File: src/rtl/b1_if_gen.sv
// b1_if_gen: synthetic B1 IF sample source (carrier cos x Gold PRN x BOC subcarrier x nav bit)
// Ports:
//   rx_clk, rx_rst (async, active-low)  clock and reset
//   rx_en           run enable; low freezes NCOs, LFSRs and counters
//   rx_cfg_load     1-cycle pulse: latch config and restart from the given phase
//   rx_car_fcw      carrier NCO frequency control word
//   rx_prn_fcw      code NCO FCW; one overflow = one half-chip
//   rx_code_phs     initial chip phase (>= CODE_LEN treated as 0)
//   rx_data_bit     nav bit, sampled when the chip counter wraps
//   tx_src          two's-complement IF sample, tx_src_vld qualifies it
//   tx_epoch        pulses with the first sample at chip 0, half-chip 0
//   tx_chip_cnt     chip index of the current tx_src
module b1_if_gen #(
  parameter int CODE_LEN = 2046,
  parameter int G2_TAP1  = 1,
  parameter int G2_TAP2  = 3,
  parameter int BOC_EN   = 1,
  parameter int AMP      = 100
) (
  input  logic        rx_clk,
  input  logic        rx_rst,
  input  logic        rx_en,
  input  logic        rx_cfg_load,
  input  logic [31:0] rx_car_fcw,
  input  logic [31:0] rx_prn_fcw,
  input  logic [11:0] rx_code_phs,
  input  logic        rx_data_bit,
  output logic [7:0]  tx_src,
  output logic        tx_src_vld,
  output logic        tx_epoch,
  output logic [11:0] tx_chip_cnt
);
  typedef enum logic [1:0] {IDLE, LOAD, SEEK, RUN} state_t;
  localparam logic [11:1] INIT = 11'b01010101010;
  localparam logic BOC = BOC_EN != 0;
  state_t state;
  logic [31:0] car_fcw, prn_fcw, car_acc, prn_acc, prn_sum;
  logic [11:0] seek, chip, chip_nxt, p1_chip;
  logic [11:1] g1, g2, g1_nxt, g2_nxt;
  logic [7:0] p1_lut;
  logic half, data, epoch_pend, p1_vld, p1_sym, p1_epoch, prn, wrap, carry;
  // Quarter-wave cosine in Q16, scaled by AMP and folded by symmetry into 16 entries.
  function automatic logic [7:0] lut(input logic [3:0] k);
    int j, i, q, m;
    j = k[3] ? 16 - int'(k) : int'(k);
    i = j > 4 ? 8 - j : j;
    q = i == 0 ? 65536 : i == 1 ? 60547 : i == 2 ? 46341 : i == 3 ? 25080 : 0;
    m = (AMP * q + 32768) >>> 16;
    return 8'(j > 4 ? -m : m);
  endfunction
  assign prn = g1[11] ^ g2[G2_TAP1] ^ g2[G2_TAP2];
  assign wrap = chip == 12'(CODE_LEN - 1);
  assign chip_nxt = wrap ? 12'd0 : chip + 12'd1;
  assign {carry, prn_sum} = {1'b0, prn_acc} + {1'b0, prn_fcw};
  // Code truncation: both generators restart from INIT when the chip counter wraps.
  assign g1_nxt = wrap ? INIT : {g1[10:1], ^{g1[1], g1[7], g1[8], g1[9], g1[10], g1[11]}};
  assign g2_nxt = wrap ? INIT : {g2[10:1], ^{g2[1], g2[2], g2[3], g2[4], g2[5], g2[8], g2[9], g2[11]}};
  always_ff @(posedge rx_clk or negedge rx_rst) begin
    if (!rx_rst) begin
      state <= IDLE;
      car_fcw <= '0;
      prn_fcw <= '0;
      car_acc <= '0;
      prn_acc <= '0;
      seek <= '0;
      chip <= '0;
      g1 <= INIT;
      g2 <= INIT;
      half <= 1'b0;
      data <= 1'b0;
      epoch_pend <= 1'b0;
      p1_vld <= 1'b0;
      p1_lut <= '0;
      p1_sym <= 1'b0;
      p1_chip <= '0;
      p1_epoch <= 1'b0;
      tx_src <= '0;
      tx_src_vld <= 1'b0;
      tx_epoch <= 1'b0;
      tx_chip_cnt <= '0;
    end else if (rx_cfg_load) begin
      state <= LOAD;
      car_fcw <= rx_car_fcw;
      prn_fcw <= rx_prn_fcw;
      seek <= rx_code_phs >= 12'(CODE_LEN) ? 12'd0 : rx_code_phs;
      p1_vld <= 1'b0;
      tx_src_vld <= 1'b0;
      tx_epoch <= 1'b0;
    end else begin
      // Valid flags flow through the pipe so a stall neither drops nor repeats samples.
      p1_vld <= state == RUN && rx_en;
      tx_src_vld <= p1_vld;
      tx_epoch <= p1_vld & p1_epoch;
      if (p1_vld) begin
        tx_src <= p1_sym ? -p1_lut : p1_lut;
        tx_chip_cnt <= p1_chip;
      end
      if (state == LOAD) begin
        car_acc <= '0;
        prn_acc <= '0;
        chip <= '0;
        half <= 1'b0;
        data <= 1'b0;
        g1 <= INIT;
        g2 <= INIT;
        epoch_pend <= seek == 12'd0;
        state <= seek != 12'd0 ? SEEK : RUN;
      end else if (state == SEEK) begin
        g1 <= g1_nxt;
        g2 <= g2_nxt;
        chip <= chip_nxt;
        seek <= seek - 12'd1;
        state <= seek == 12'd1 ? RUN : SEEK;
      end else if (state == RUN && rx_en) begin
        p1_lut <= lut(car_acc[31:28]);
        p1_sym <= prn ^ (BOC & half) ^ data;
        p1_chip <= chip;
        p1_epoch <= epoch_pend;
        car_acc <= car_acc + car_fcw;
        prn_acc <= prn_sum;
        half <= half ^ carry;
        // Next state is chip 0 / half 0 only when a full chip completes at the last chip.
        epoch_pend <= carry & half & wrap;
        if (carry & half) begin
          g1 <= g1_nxt;
          g2 <= g2_nxt;
          chip <= chip_nxt;
          if (wrap) data <= rx_data_bit;
        end
      end
    end
  end
endmodule

File: config.mk
export PLATFORM = asap7
export DESIGN_NAME = b1_if_gen
export DESIGN_NICKNAME = d
export VERILOG_FILES = /design/src/rtl/b1_if_gen.sv
export SDC_FILE = /design/constraint.sdc
export NUM_CORES = 1
export LEC_CHECK = 0
export ABC_AREA = 0
export ABC_CLOCK_PERIOD_IN_PS = 878
export BUFFER_PORTS_ARGS = -buffer_cell BUFx2_ASAP7_75t_R
export CELL_PAD_IN_SITES_DETAIL_PLACEMENT = 1
export CELL_PAD_IN_SITES_GLOBAL_PLACEMENT = 1
export CORE_ASPECT_RATIO = 1.25
export CORE_MARGIN = 1
export CORE_UTILIZATION = 40
export CORNER = BC
export DETAILED_ROUTE_END_ITERATION = 8
export PLACE_DENSITY = 0.68
export REMOVE_ABC_BUFFERS = 1
export SLEW_MARGIN = 20
export SYNTH_ARGS = -nofsm -noshare
export SYNTH_HDL_FRONTEND = slang
export SYNTH_SLANG_ARGS = --single-unit
export TNS_END_PERCENT = 1
File: constraint.sdc
# times in ps, capacitances in fF
create_clock -name rx_clk -period 878 [get_ports rx_clk]
set_clock_uncertainty 20 [all_clocks]
set_input_delay 87.8 -clock rx_clk [delete_from_list [all_inputs] [get_ports rx_clk]]
set_output_delay 87.8 -clock rx_clk [all_outputs]
set_load 2 [all_outputs]
==> results of run 1 <==
cell type report:
cell class                      count  share of cell area
Multi-Input combinational cell   1172               0.518
Sequential cell                   223               0.342
Tie cell                          223              0.0395
Timing Repair Buffer              109              0.0345
Tap cell                          196              0.0231
Clock buffer                       21              0.0218
Inverter                          112              0.0199
Clock inverter                      3            0.000945
critical path, delay by kind of cell, from the launching register on:
family	cells	cell delay, ps
AOI/OAI and AO/OA	5	107
adders and majority gates	2	49
DFF	1	57
and+or+nand+nor	4	169
routing by layer:
metal | wire length [µm] | global-route usage
M7 | 0 | 0
M6 | 0 | 0
M5 | 87 | 0.0134
M4 | 236 | 0.0136
M3 | 2490 | 0.189
M2 | 1800 | 0.188
sequential cells by signal, indices dropped and copies added, names as in the netlist, 2 cells and up:
name / cells
prn_fcw: 32
tx_chip_cnt: 12
prn_acc: 32
g1: 11
state: 2
car_acc: 32
p1_lut: 7
tx_src: 8
chip: 12
p1_chip: 12
seek: 12
g2: 11
car_fcw: 32
power by group:
group / switching, W / internal [W]
Sequential: 0.000148 / 0.000461
Clock: 0.000141 / 0.000172
Combinational: 0.000334 / 0.000432
Total: 0.000622 / 0.00107
cells by family after synthesis:
group	Yosys count
AO/OA/AOI/OAI	486
XOR/XNOR	151
adder cells (fa/ha/maj)	50
buffers and inverters	218
flip-flops	223
other	1
AND/OR/NAND/NOR	485
worst max-delay path by stage:
stage / from / end / slack [ps] / depth (start not counted)
2_1_floorplan: rx_en / p1_lut[2] / 69 / 5
3_3_place_gp: rx_cfg_load / prn_acc[31] / 414 / 10
3_5_place_dp: rx_cfg_load / prn_acc[31] / 415 / 10
4_1_cts: prn_fcw[0] / chip[7] / 451 / 11
5_1_grt: prn_fcw[0] / chip[7] / 439 / 11
6_report: prn_fcw[0] / chip[7] / 446 / 11
per-stage QoR:
step / total power, W / instances / hold slack [ps] / cell area [µm²]
after floorplan: 0.00128 / 1730 / 16.2 / 227
after global placement: 0.00137 / 2034 / 17.6 / 241
after detailed placement: 0.00138 / 2034 / 17.8 / 241
after global routing: 0.00175 / 2059 / 9.17 / 247
final: 0.00169 / 2059 / 13.7 / 247
after CTS: 0.00170 / 2058 / 9.60 / 247
synthesized netlist by cell type (all sizes together) (5+ instances only):
cell type / instances
OA211: 22
AND4: 26
AOI21: 45
XOR2: 73
AO21: 180
AND2: 88
NAND2: 85
AO32: 5
INV: 112
OAI22: 16
BUF: 106
OR3: 48
OAI21: 82
DFFASRHQN: 223
NOR2: 85
MAJ: 48
NAND3: 6
OA22: 8
AO221: 7
AND3: 65
XNOR2: 78
AOI211: 5
OR4: 19
OA21: 99
AND5: 6
OR2: 52
==> run metrics, run 1 <==
status=finished, final reports clean; total track usage=0.0839; PnR worst setup slack=446 ps; largest net degree at the start of global routing=100; Core Area=562 µm²; Area Overhead vs Synth=9.31%; flop2flop setup slack=446 ps; die height=28.6 µm; area of the multi-input gates=128 µm²; clock sinks=223; antenna cells=0; layout cell share with drive strength beyond 1=0.329; Seq. cell area=84.5 µm²; routability congestion estimate=0.555; DRT Pass-1 Iters=4; Reg2Reg Depth=11; vias in the first global route=15000; sequential-to-total area share from yosys stat=0.374; Final Util=0.440; synth unique cells=47; io pins=103; placed wire-length estimate=3300 µm; Worst VDD drop=0.00310 V; # rows=98; Via Count=14900; number of port buffers=102; CTS Hold Buffers Added=0; Worst setup SP type=register; setup bufs post-CTS=0; top-area cell type share of the netlist area=0.374; post-synthesis xor/xnor area fraction=0.108; largest family of logic cells by synthesized area=compound AO/OA/AOI/OAI gates; synthesized-area fraction occupied by adder cells=0.0297; worst-margin pin slew=276 ps; first-pass GRT wire length=7450 µm; Crit. End Element=register; Routed Antenna Nets=0; reg2reg start=prn_fcw[0]; dpl ws=415 ps; Min-Delay Startpoint=rx_prn_fcw[25]; worst min path class=in -> reg; Mapped Area=226 µm²; Peak Freq=2320 MHz; FF-to-FF End=chip[7]; fin crit period=432 ps; CP arrival=461 ps; Crit Path Max Fanout=31; Synth area leader=DFFASRHQNx1; post-synthesis simple-gate area fraction=0.195; via-per-instance ratio=7.22; post-synthesis compound-gate area fraction=0.233; Fill cells=3545; post-route DRC violation count=0; ys async rst share=1.00; Post-Synthesis Cells=1614; cell at the slowest stage of the critical path=NAND2x1; RSZ-0062 raised after global routing=no; width of the die=23.3 µm; Req. time, crit path=908 ps; critical path, cell by cell=NOR2x1 -> FAx1 -> MAJx2 -> OA221x2 -> OR3x1 -> AO211x2 -> AO31x2 -> AO21x2 -> NAND2x1 -> AND5x1 -> AO21x1; full die area=664 µm²; Worst slew margin=0.138; Clock Pin Slew Worst Setup and Hold Paths=14 ps; Yosys reg bits=223; Clock Tree Buf Depth=3; Finish-stage setup viols=0; setup TNS=0 ps; Clock Tree Root=BUFx8; power density over cell area=6840 nW/µm²; final hold violation count=0; critical path class=reg -> reg; CTS buffer count=14; post-DR wirelength/cell=2.24 µm; Starting Density=0.402; CTS tree=built; # nets final=1938; gr ovfl total=0; commonest cells after routing, fill and taps aside=DFFASRHQNx1, TIEHIx1, AO21x1; DR iter-0 viols=311; Max stage delay on crit path=82 ps; synth warn=1; clock latency on the worst-skew pair=65 ps; Resize count post-CTS=0; cell depth of the worst min-delay path=2; Most used DFF post-synth=DFFASRHQNx1; Leak Pwr=135 nW; # Max-Cap Violations=0; level count of the clock H-tree=1; Hold Path End=prn_fcw[25]; final worst path period share=0.492; fin. max-slew vios=0; Synth area leaders=DFFASRHQNx1, AO21x1, XNOR2x2; WL final=4610 µm; synthesized area per cell=0.140 µm²
Note: power is estimated with default switching activity, not from simulation.
==> run 2, diff against run 1 <==
--- a/config.mk
+++ b/config.mk
@@ -6,7 +6,7 @@
 export NUM_CORES = 1
 export LEC_CHECK = 0
 export ABC_AREA = 0
-export ABC_CLOCK_PERIOD_IN_PS = 878
+export ABC_CLOCK_PERIOD_IN_PS = 410
 export BUFFER_PORTS_ARGS = -buffer_cell BUFx2_ASAP7_75t_R
 export CELL_PAD_IN_SITES_DETAIL_PLACEMENT = 1
 export CELL_PAD_IN_SITES_GLOBAL_PLACEMENT = 1
==> constraint.sdc (replaced) <==
# times in ps, capacitances in fF
create_clock -name rx_clk -period 410 [get_ports rx_clk]
set_clock_uncertainty 20 [all_clocks]
set_input_delay 41 -clock rx_clk [delete_from_list [all_inputs] [get_ports rx_clk]]
set_output_delay 41 -clock rx_clk [all_outputs]
set_load 2 [all_outputs]
==> run 2 against run 1 <==
Sequential power increased by 120%. Setup slack worse by 410 ps. Combinational power up 120%. Cell area rose by 7.2%. Global-route usage up 0.40 points. First-iteration DRC count down 4.5%. Critical path type unchanged. Highest routed layer unchanged. Via count grew 7.9%. Worst hold slack lost 12 ps.
==> run metrics, run 2 (synthesized netlist as in run 1, its figures left out) <==
Leak Pwr=146 nW; Worst slew margin=0.416; clock power share=0.181; Routed Antenna Nets=0; vias in the first global route=15700; Starting Density=0.402; flop2flop setup slack=37 ps; Finish-stage setup viols=0; worst-margin pin slew=187 ps; commonest non-fill, non-tap cell in the layout=BUFx2; # rows=98; Area Overhead vs Synth=17.1%; Psw=0.00134 W; critical path, cell by cell=NOR2x1 -> FAx1 -> MAJx2 -> OA221x2 -> OR3x1 -> AO211x2 -> AO31x2 -> AO21x2 -> NAND2x1 -> BUFx3 -> AND3x1 -> AOI21x1; critical path class=reg -> reg; Clock Tree Buf Depth=3; dpl ws=43.7 ps; power density over cell area=13900 nW/µm²; Max stage delay on crit path=56 ps; placed wire-length estimate=3340 µm; CP arrival=410 ps; gr ovfl total=0; Crit path max-delay family=compound AO/OA/AOI/OAI gates; worst min path class=in -> reg; routability congestion estimate=0.560; internal power=0.00233 W; Gate power share=0.463; # nets final=2178; first-pass GRT wire length=7840 µm; Crit Path Max Fanout=24; Resize count post-CTS=0; total track usage=0.0879; die height=28.6 µm; PnR worst setup slack=36.9 ps; DRT Pass-1 Iters=4; post-DR wirelength/cell=2.10 µm; fin. max-slew vios=0; full die area=664 µm²; Worst VDD drop=0.00507 V; Clock Tree Root=BUFx8; post-route DRC violation count=0; Reg power frac=0.356; Worst setup SP type=register; layout cell share with drive strength beyond 1=0.405; io pins=103; RSZ-0062 raised after global routing=no; final worst path period share=0.910; Finished Cell Area=265 µm²; switching share of power=0.366; Crit path buffers/inverters=1; Crit. End Element=register; final hold violation count=0; CTS buffer count=14; Req. time, crit path=446 ps; cell at the slowest stage of the critical path=DFFASRHQNx1; antenna cells=0; clock sinks=223; fin crit period=373 ps; DR iter-0 viols=297; width of the die=23.3 µm; status=finished, final reports clean; largest net degree at the start of global routing=93; CTS tree=built; via-per-instance ratio=6.97; commonest cells after routing, fill and taps aside=BUFx2, DFFASRHQNx1, TIEHIx1; area of placed instances=242 µm²; number of port buffers=102; clock latency on the worst-skew pair=65 ps; Clock Pin Slew Worst Setup and Hold Paths=13 ps; Via Count=16000; Peak Freq=2680 MHz; level count of the clock H-tree=1; WL final=4830 µm; # Max-Cap Violations=0; Final Util=0.471; Core Area=562 µm²
run 2: final timing paths:
check,start,to,cells after the start
max in group asynchronous,rx_rst,prn_acc[15],5
max reg2reg,prn_fcw[0],g1[2],12
max,prn_fcw[0],g1[2],12
min,rx_cfg_load,seek[1],3
min reg2reg,g2[7],g2[7],1
min in group asynchronous,rx_rst,tx_chip_cnt[11],4
run 2: metrics by stage:
| stage | instances | power [W] | hold WS, ps | setup TNS (ps) |
|---|---|---|---|---|
| 2_1_floorplan | 1730 | 0.00273 | -4.79 | -22053 |
| 3_3_place_gp | 2045 | 0.00295 | 17.4 | 0 |
| 3_5_place_dp | 2045 | 0.00297 | 18.0 | 0 |
| 4_1_cts | 2296 | 0.00370 | 0.0461 | 0 |
| 5_1_grt | 2299 | 0.00381 | 0.149 | 0 |
| 6_report | 2299 | 0.00367 | 1.60 | 0 |
run 2: what timing repair did:
item                                   in CTS  in global routing
hold buffers                              227                  2
setup buffers                               0                  0
endpoints found under the hold margin     157                  2
run 2: layer usage:
metal	track usage	routed length [µm]	vias up
M6	0	0	0
M2	0.205	1930	9262
M4	0.0127	241	79
M5	0.0139	92	0
M1	-	-	6221
M3	0.194	2570	468
M7	0	0	-
run 2: layout make-up:
class / instances / area, µm²
clock buffer: 24 / 5.60
fill: 3745 / 297
inverter: 112 / 4.91
multi-input combinational: 1172 / 128
sequential: 223 / 84.5
tap: 196 / 5.72
tie: 223 / 9.75
timing repair buffer: 349 / 26.2
run 2: power by group through the flow:
stage | Sequential, W | Combinational [W] | Clock, W
after floorplan | 0.00128 | 0.00145 | 0
after global placement | 0.00132 | 0.00163 | 0
after detailed placement | 0.00133 | 0.00165 | 0
after CTS | 0.00131 | 0.00171 | 0.000679
after global routing | 0.00133 | 0.00178 | 0.000701
final | 0.00131 | 0.00170 | 0.000667
run 2: tightest hold or removal path, cell delays in order:
cell and delay [ps]:
BUFx3 20, AND3x1 20, AO21x1 13
==> run 3, diff against run 2 <==
--- a/config.mk
+++ b/config.mk
@@ -6,7 +6,7 @@
 export NUM_CORES = 1
 export LEC_CHECK = 0
 export ABC_AREA = 0
-export ABC_CLOCK_PERIOD_IN_PS = 410
+export ABC_CLOCK_PERIOD_IN_PS = 320
 export BUFFER_PORTS_ARGS = -buffer_cell BUFx2_ASAP7_75t_R
 export CELL_PAD_IN_SITES_DETAIL_PLACEMENT = 1
 export CELL_PAD_IN_SITES_GLOBAL_PLACEMENT = 1
@@ -15,7 +15,7 @@
 export CORE_UTILIZATION = 40
 export CORNER = BC
 export DETAILED_ROUTE_END_ITERATION = 8
-export PLACE_DENSITY = 0.68
+export PLACE_DENSITY = 0.7
 export REMOVE_ABC_BUFFERS = 1
 export SLEW_MARGIN = 20
 export SYNTH_ARGS = -nofsm -noshare
==> constraint.sdc (replaced) <==
# times in ps, capacitances in fF
create_clock -name rx_clk -period 320 [get_ports rx_clk]
set_clock_uncertainty 20 [all_clocks]
set_input_delay 32 -clock rx_clk [delete_from_list [all_inputs] [get_ports rx_clk]]
set_output_delay 32 -clock rx_clk [all_outputs]
set_load 2 [all_outputs]
==> run 3 against run 2 <==
Combinational power grew 42%. Global-route usage up 0.75 points. Flip-flop and latch count did not move. Clock power is 31% higher. Sequential share of layout area decreased by 1.6 points. Cell area up 5.3%. Worst hold slack improved by 1.2 ps. Utilization rose by 2.5 points. Clock-buffer cell count fell by 3. Non-clock buffer count increased by 163. Setup slack got worse by 36 ps. Sequential power is 21% higher. Highest routed layer unchanged.
==> run metrics, run 3 (synthesized netlist as in run 1, its figures left out) <==
status=finished, final reports clean; Worst slew margin=0.367; M4 WL=271 µm; Clock Tree Buf Depth=3; gr ovfl total=0; CTS buffer count=15; Worst setup SP type=register; Area Overhead vs Synth=23.3%; Peak Freq=3130 MHz; largest net degree at the start of global routing=54; Finished Cell Area=279 µm²; Fill cells=3873; # Max-Cap Violations=0; number of port buffers=102; Req. time, crit path=360 ps; CTS tree=built; Worst VDD drop=0.00955 V; layout cell share with drive strength beyond 1=0.451; M3 Routed Length=2940 µm; post-route DRC violation count=0; Via Count=16900; critical path class=reg -> reg; Crit. End Element=register; Crit path max-delay family=compound AO/OA/AOI/OAI gates; final hold violation count=0; Power, Total=0.00489 W; width of the die=23.3 µm; clock latency on the worst-skew pair=66 ps; total track usage=0.0954; via-per-instance ratio=6.86; # nets final=2342; area of placed instances=251 µm²; FF-to-FF End=g1[6]; commonest non-fill, non-tap cell in the layout=BUFx2; RSZ-0062 raised after global routing=yes; level count of the clock H-tree=1; Leak Pwr=159 nW; DR iter-0 viols=303; setup TNS=0 ps; Starting Density=0.402; Reg2Reg Depth=12; Clock Tree Root=BUFx8; Clock Pin Slew Worst Setup and Hold Paths=18 ps; WL final=5250 µm; # rows=98; Core Area=562 µm²; final worst path period share=0.998; routability congestion estimate=0.563; placed wire-length estimate=3660 µm; DRT Pass-1 Iters=4; commonest cells after routing, fill and taps aside=BUFx2, DFFASRHQNx1, TIEHIx1; power density over cell area=17600 nW/µm²; Max stage delay on crit path=45 ps; fin crit period=319 ps; fin. max-slew vios=0; Crit. Startpoint=prn_acc[0]; final hold slack=2.77 ps; Min-Delay Startpoint=rx_prn_fcw[19]; reg2reg start=prn_acc[0]; Crit Path Max Fanout=19; Worst path depth=12; vias in the first global route=16900; critical path, cell by cell=NOR2x1 -> FAx1 -> MAJx2 -> OA221x2 -> OR3x1 -> AO211x2 -> AO31x2 -> AO21x2 -> NAND2x2 -> BUFx6f -> AND3x1 -> AOI21x1; antenna cells=0; die height=28.6 µm; cell at the slowest stage of the critical path=DFFASRHQNx1; final non-filler cell total=2463; DRT M2 WL=1930 µm; worst-margin pin slew=203 ps; io pins=103; flop2flop setup slack=0.6 ps; first-pass GRT wire length=8430 µm; Finish-stage setup viols=0; full die area=664 µm²; worst min path class=in -> reg; placed cells=2140; CP arrival=359 ps; post-DR wirelength/cell=2.13 µm; clock sinks=223; Crit path buffers/inverters=1; Routed Antenna Nets=0; critical path endpoint=g1[6]
run 3: power by group:
part	internal [W]	switching, W	total, W
Combinational	0.00136	0.00107	0.00242
Clock	0.000473	0.000403	0.000876
Sequential	0.00127	0.000324	0.00159
Total	0.00310	0.00180	0.00489
run 3: area by class of cell:
type,instances,area [µm²],area share
multi-input combinational,1172,128,0.459
sequential,223,84.5,0.303
clock inverter,4,0.627,0.00225
tap,196,5.72,0.0205
inverter,112,4.96,0.0178
timing repair buffer,512,39.7,0.142
tie,223,9.75,0.0350
clock buffer,21,5.34,0.0192
run 3: per-layer routing:
layer	GRT usage	share of wire
M2	0.202	0.37
M6	0	0
M4	0.0139	0.052
M5	0.0162	0.021
M3	0.225	0.56
M7	0	0
run 3: worst register-to-register path, stage by stage, from the launching register on:
cell and delay [ps]:
DFFASRHQNx1 45, NOR2x1 13, FAx1 20, MAJx2 26
OA221x2 24, OR3x1 23, AO211x2 20, AO31x2 18
AO21x2 25, NAND2x2 21, BUFx6f 23, AND3x1 28
AOI21x1 8
run 3: worst min path at each step:
stage	end	slack (ps)	cells past startpoint
floorplan	g1[10]	-14	0
global placement	g2[7]	17	1
detailed placement	g1[3]	19	1
CTS	prn_fcw[4]	0.009	6
global route	car_acc[0]	-0.3	6
finish	prn_fcw[19]	3	6
run 3: repair_timing:
action	4_1_cts	5_1_grt
hold endpoints to repair	134	2
gates resized for setup	3	4
hold buffers	292	2
setup buffers	0	4
endpoints found under the setup margin	25	45
pin swaps	2	22
run 3: metrics by stage:
stage	utilization	worst slack, ps
final	0.496	0.586
after global routing	0.496	-7.11
after CTS	0.495	-1.97
after detailed placement	0.446	-10.9
after global placement	0.446	-4.46
after floorplan	-	-456
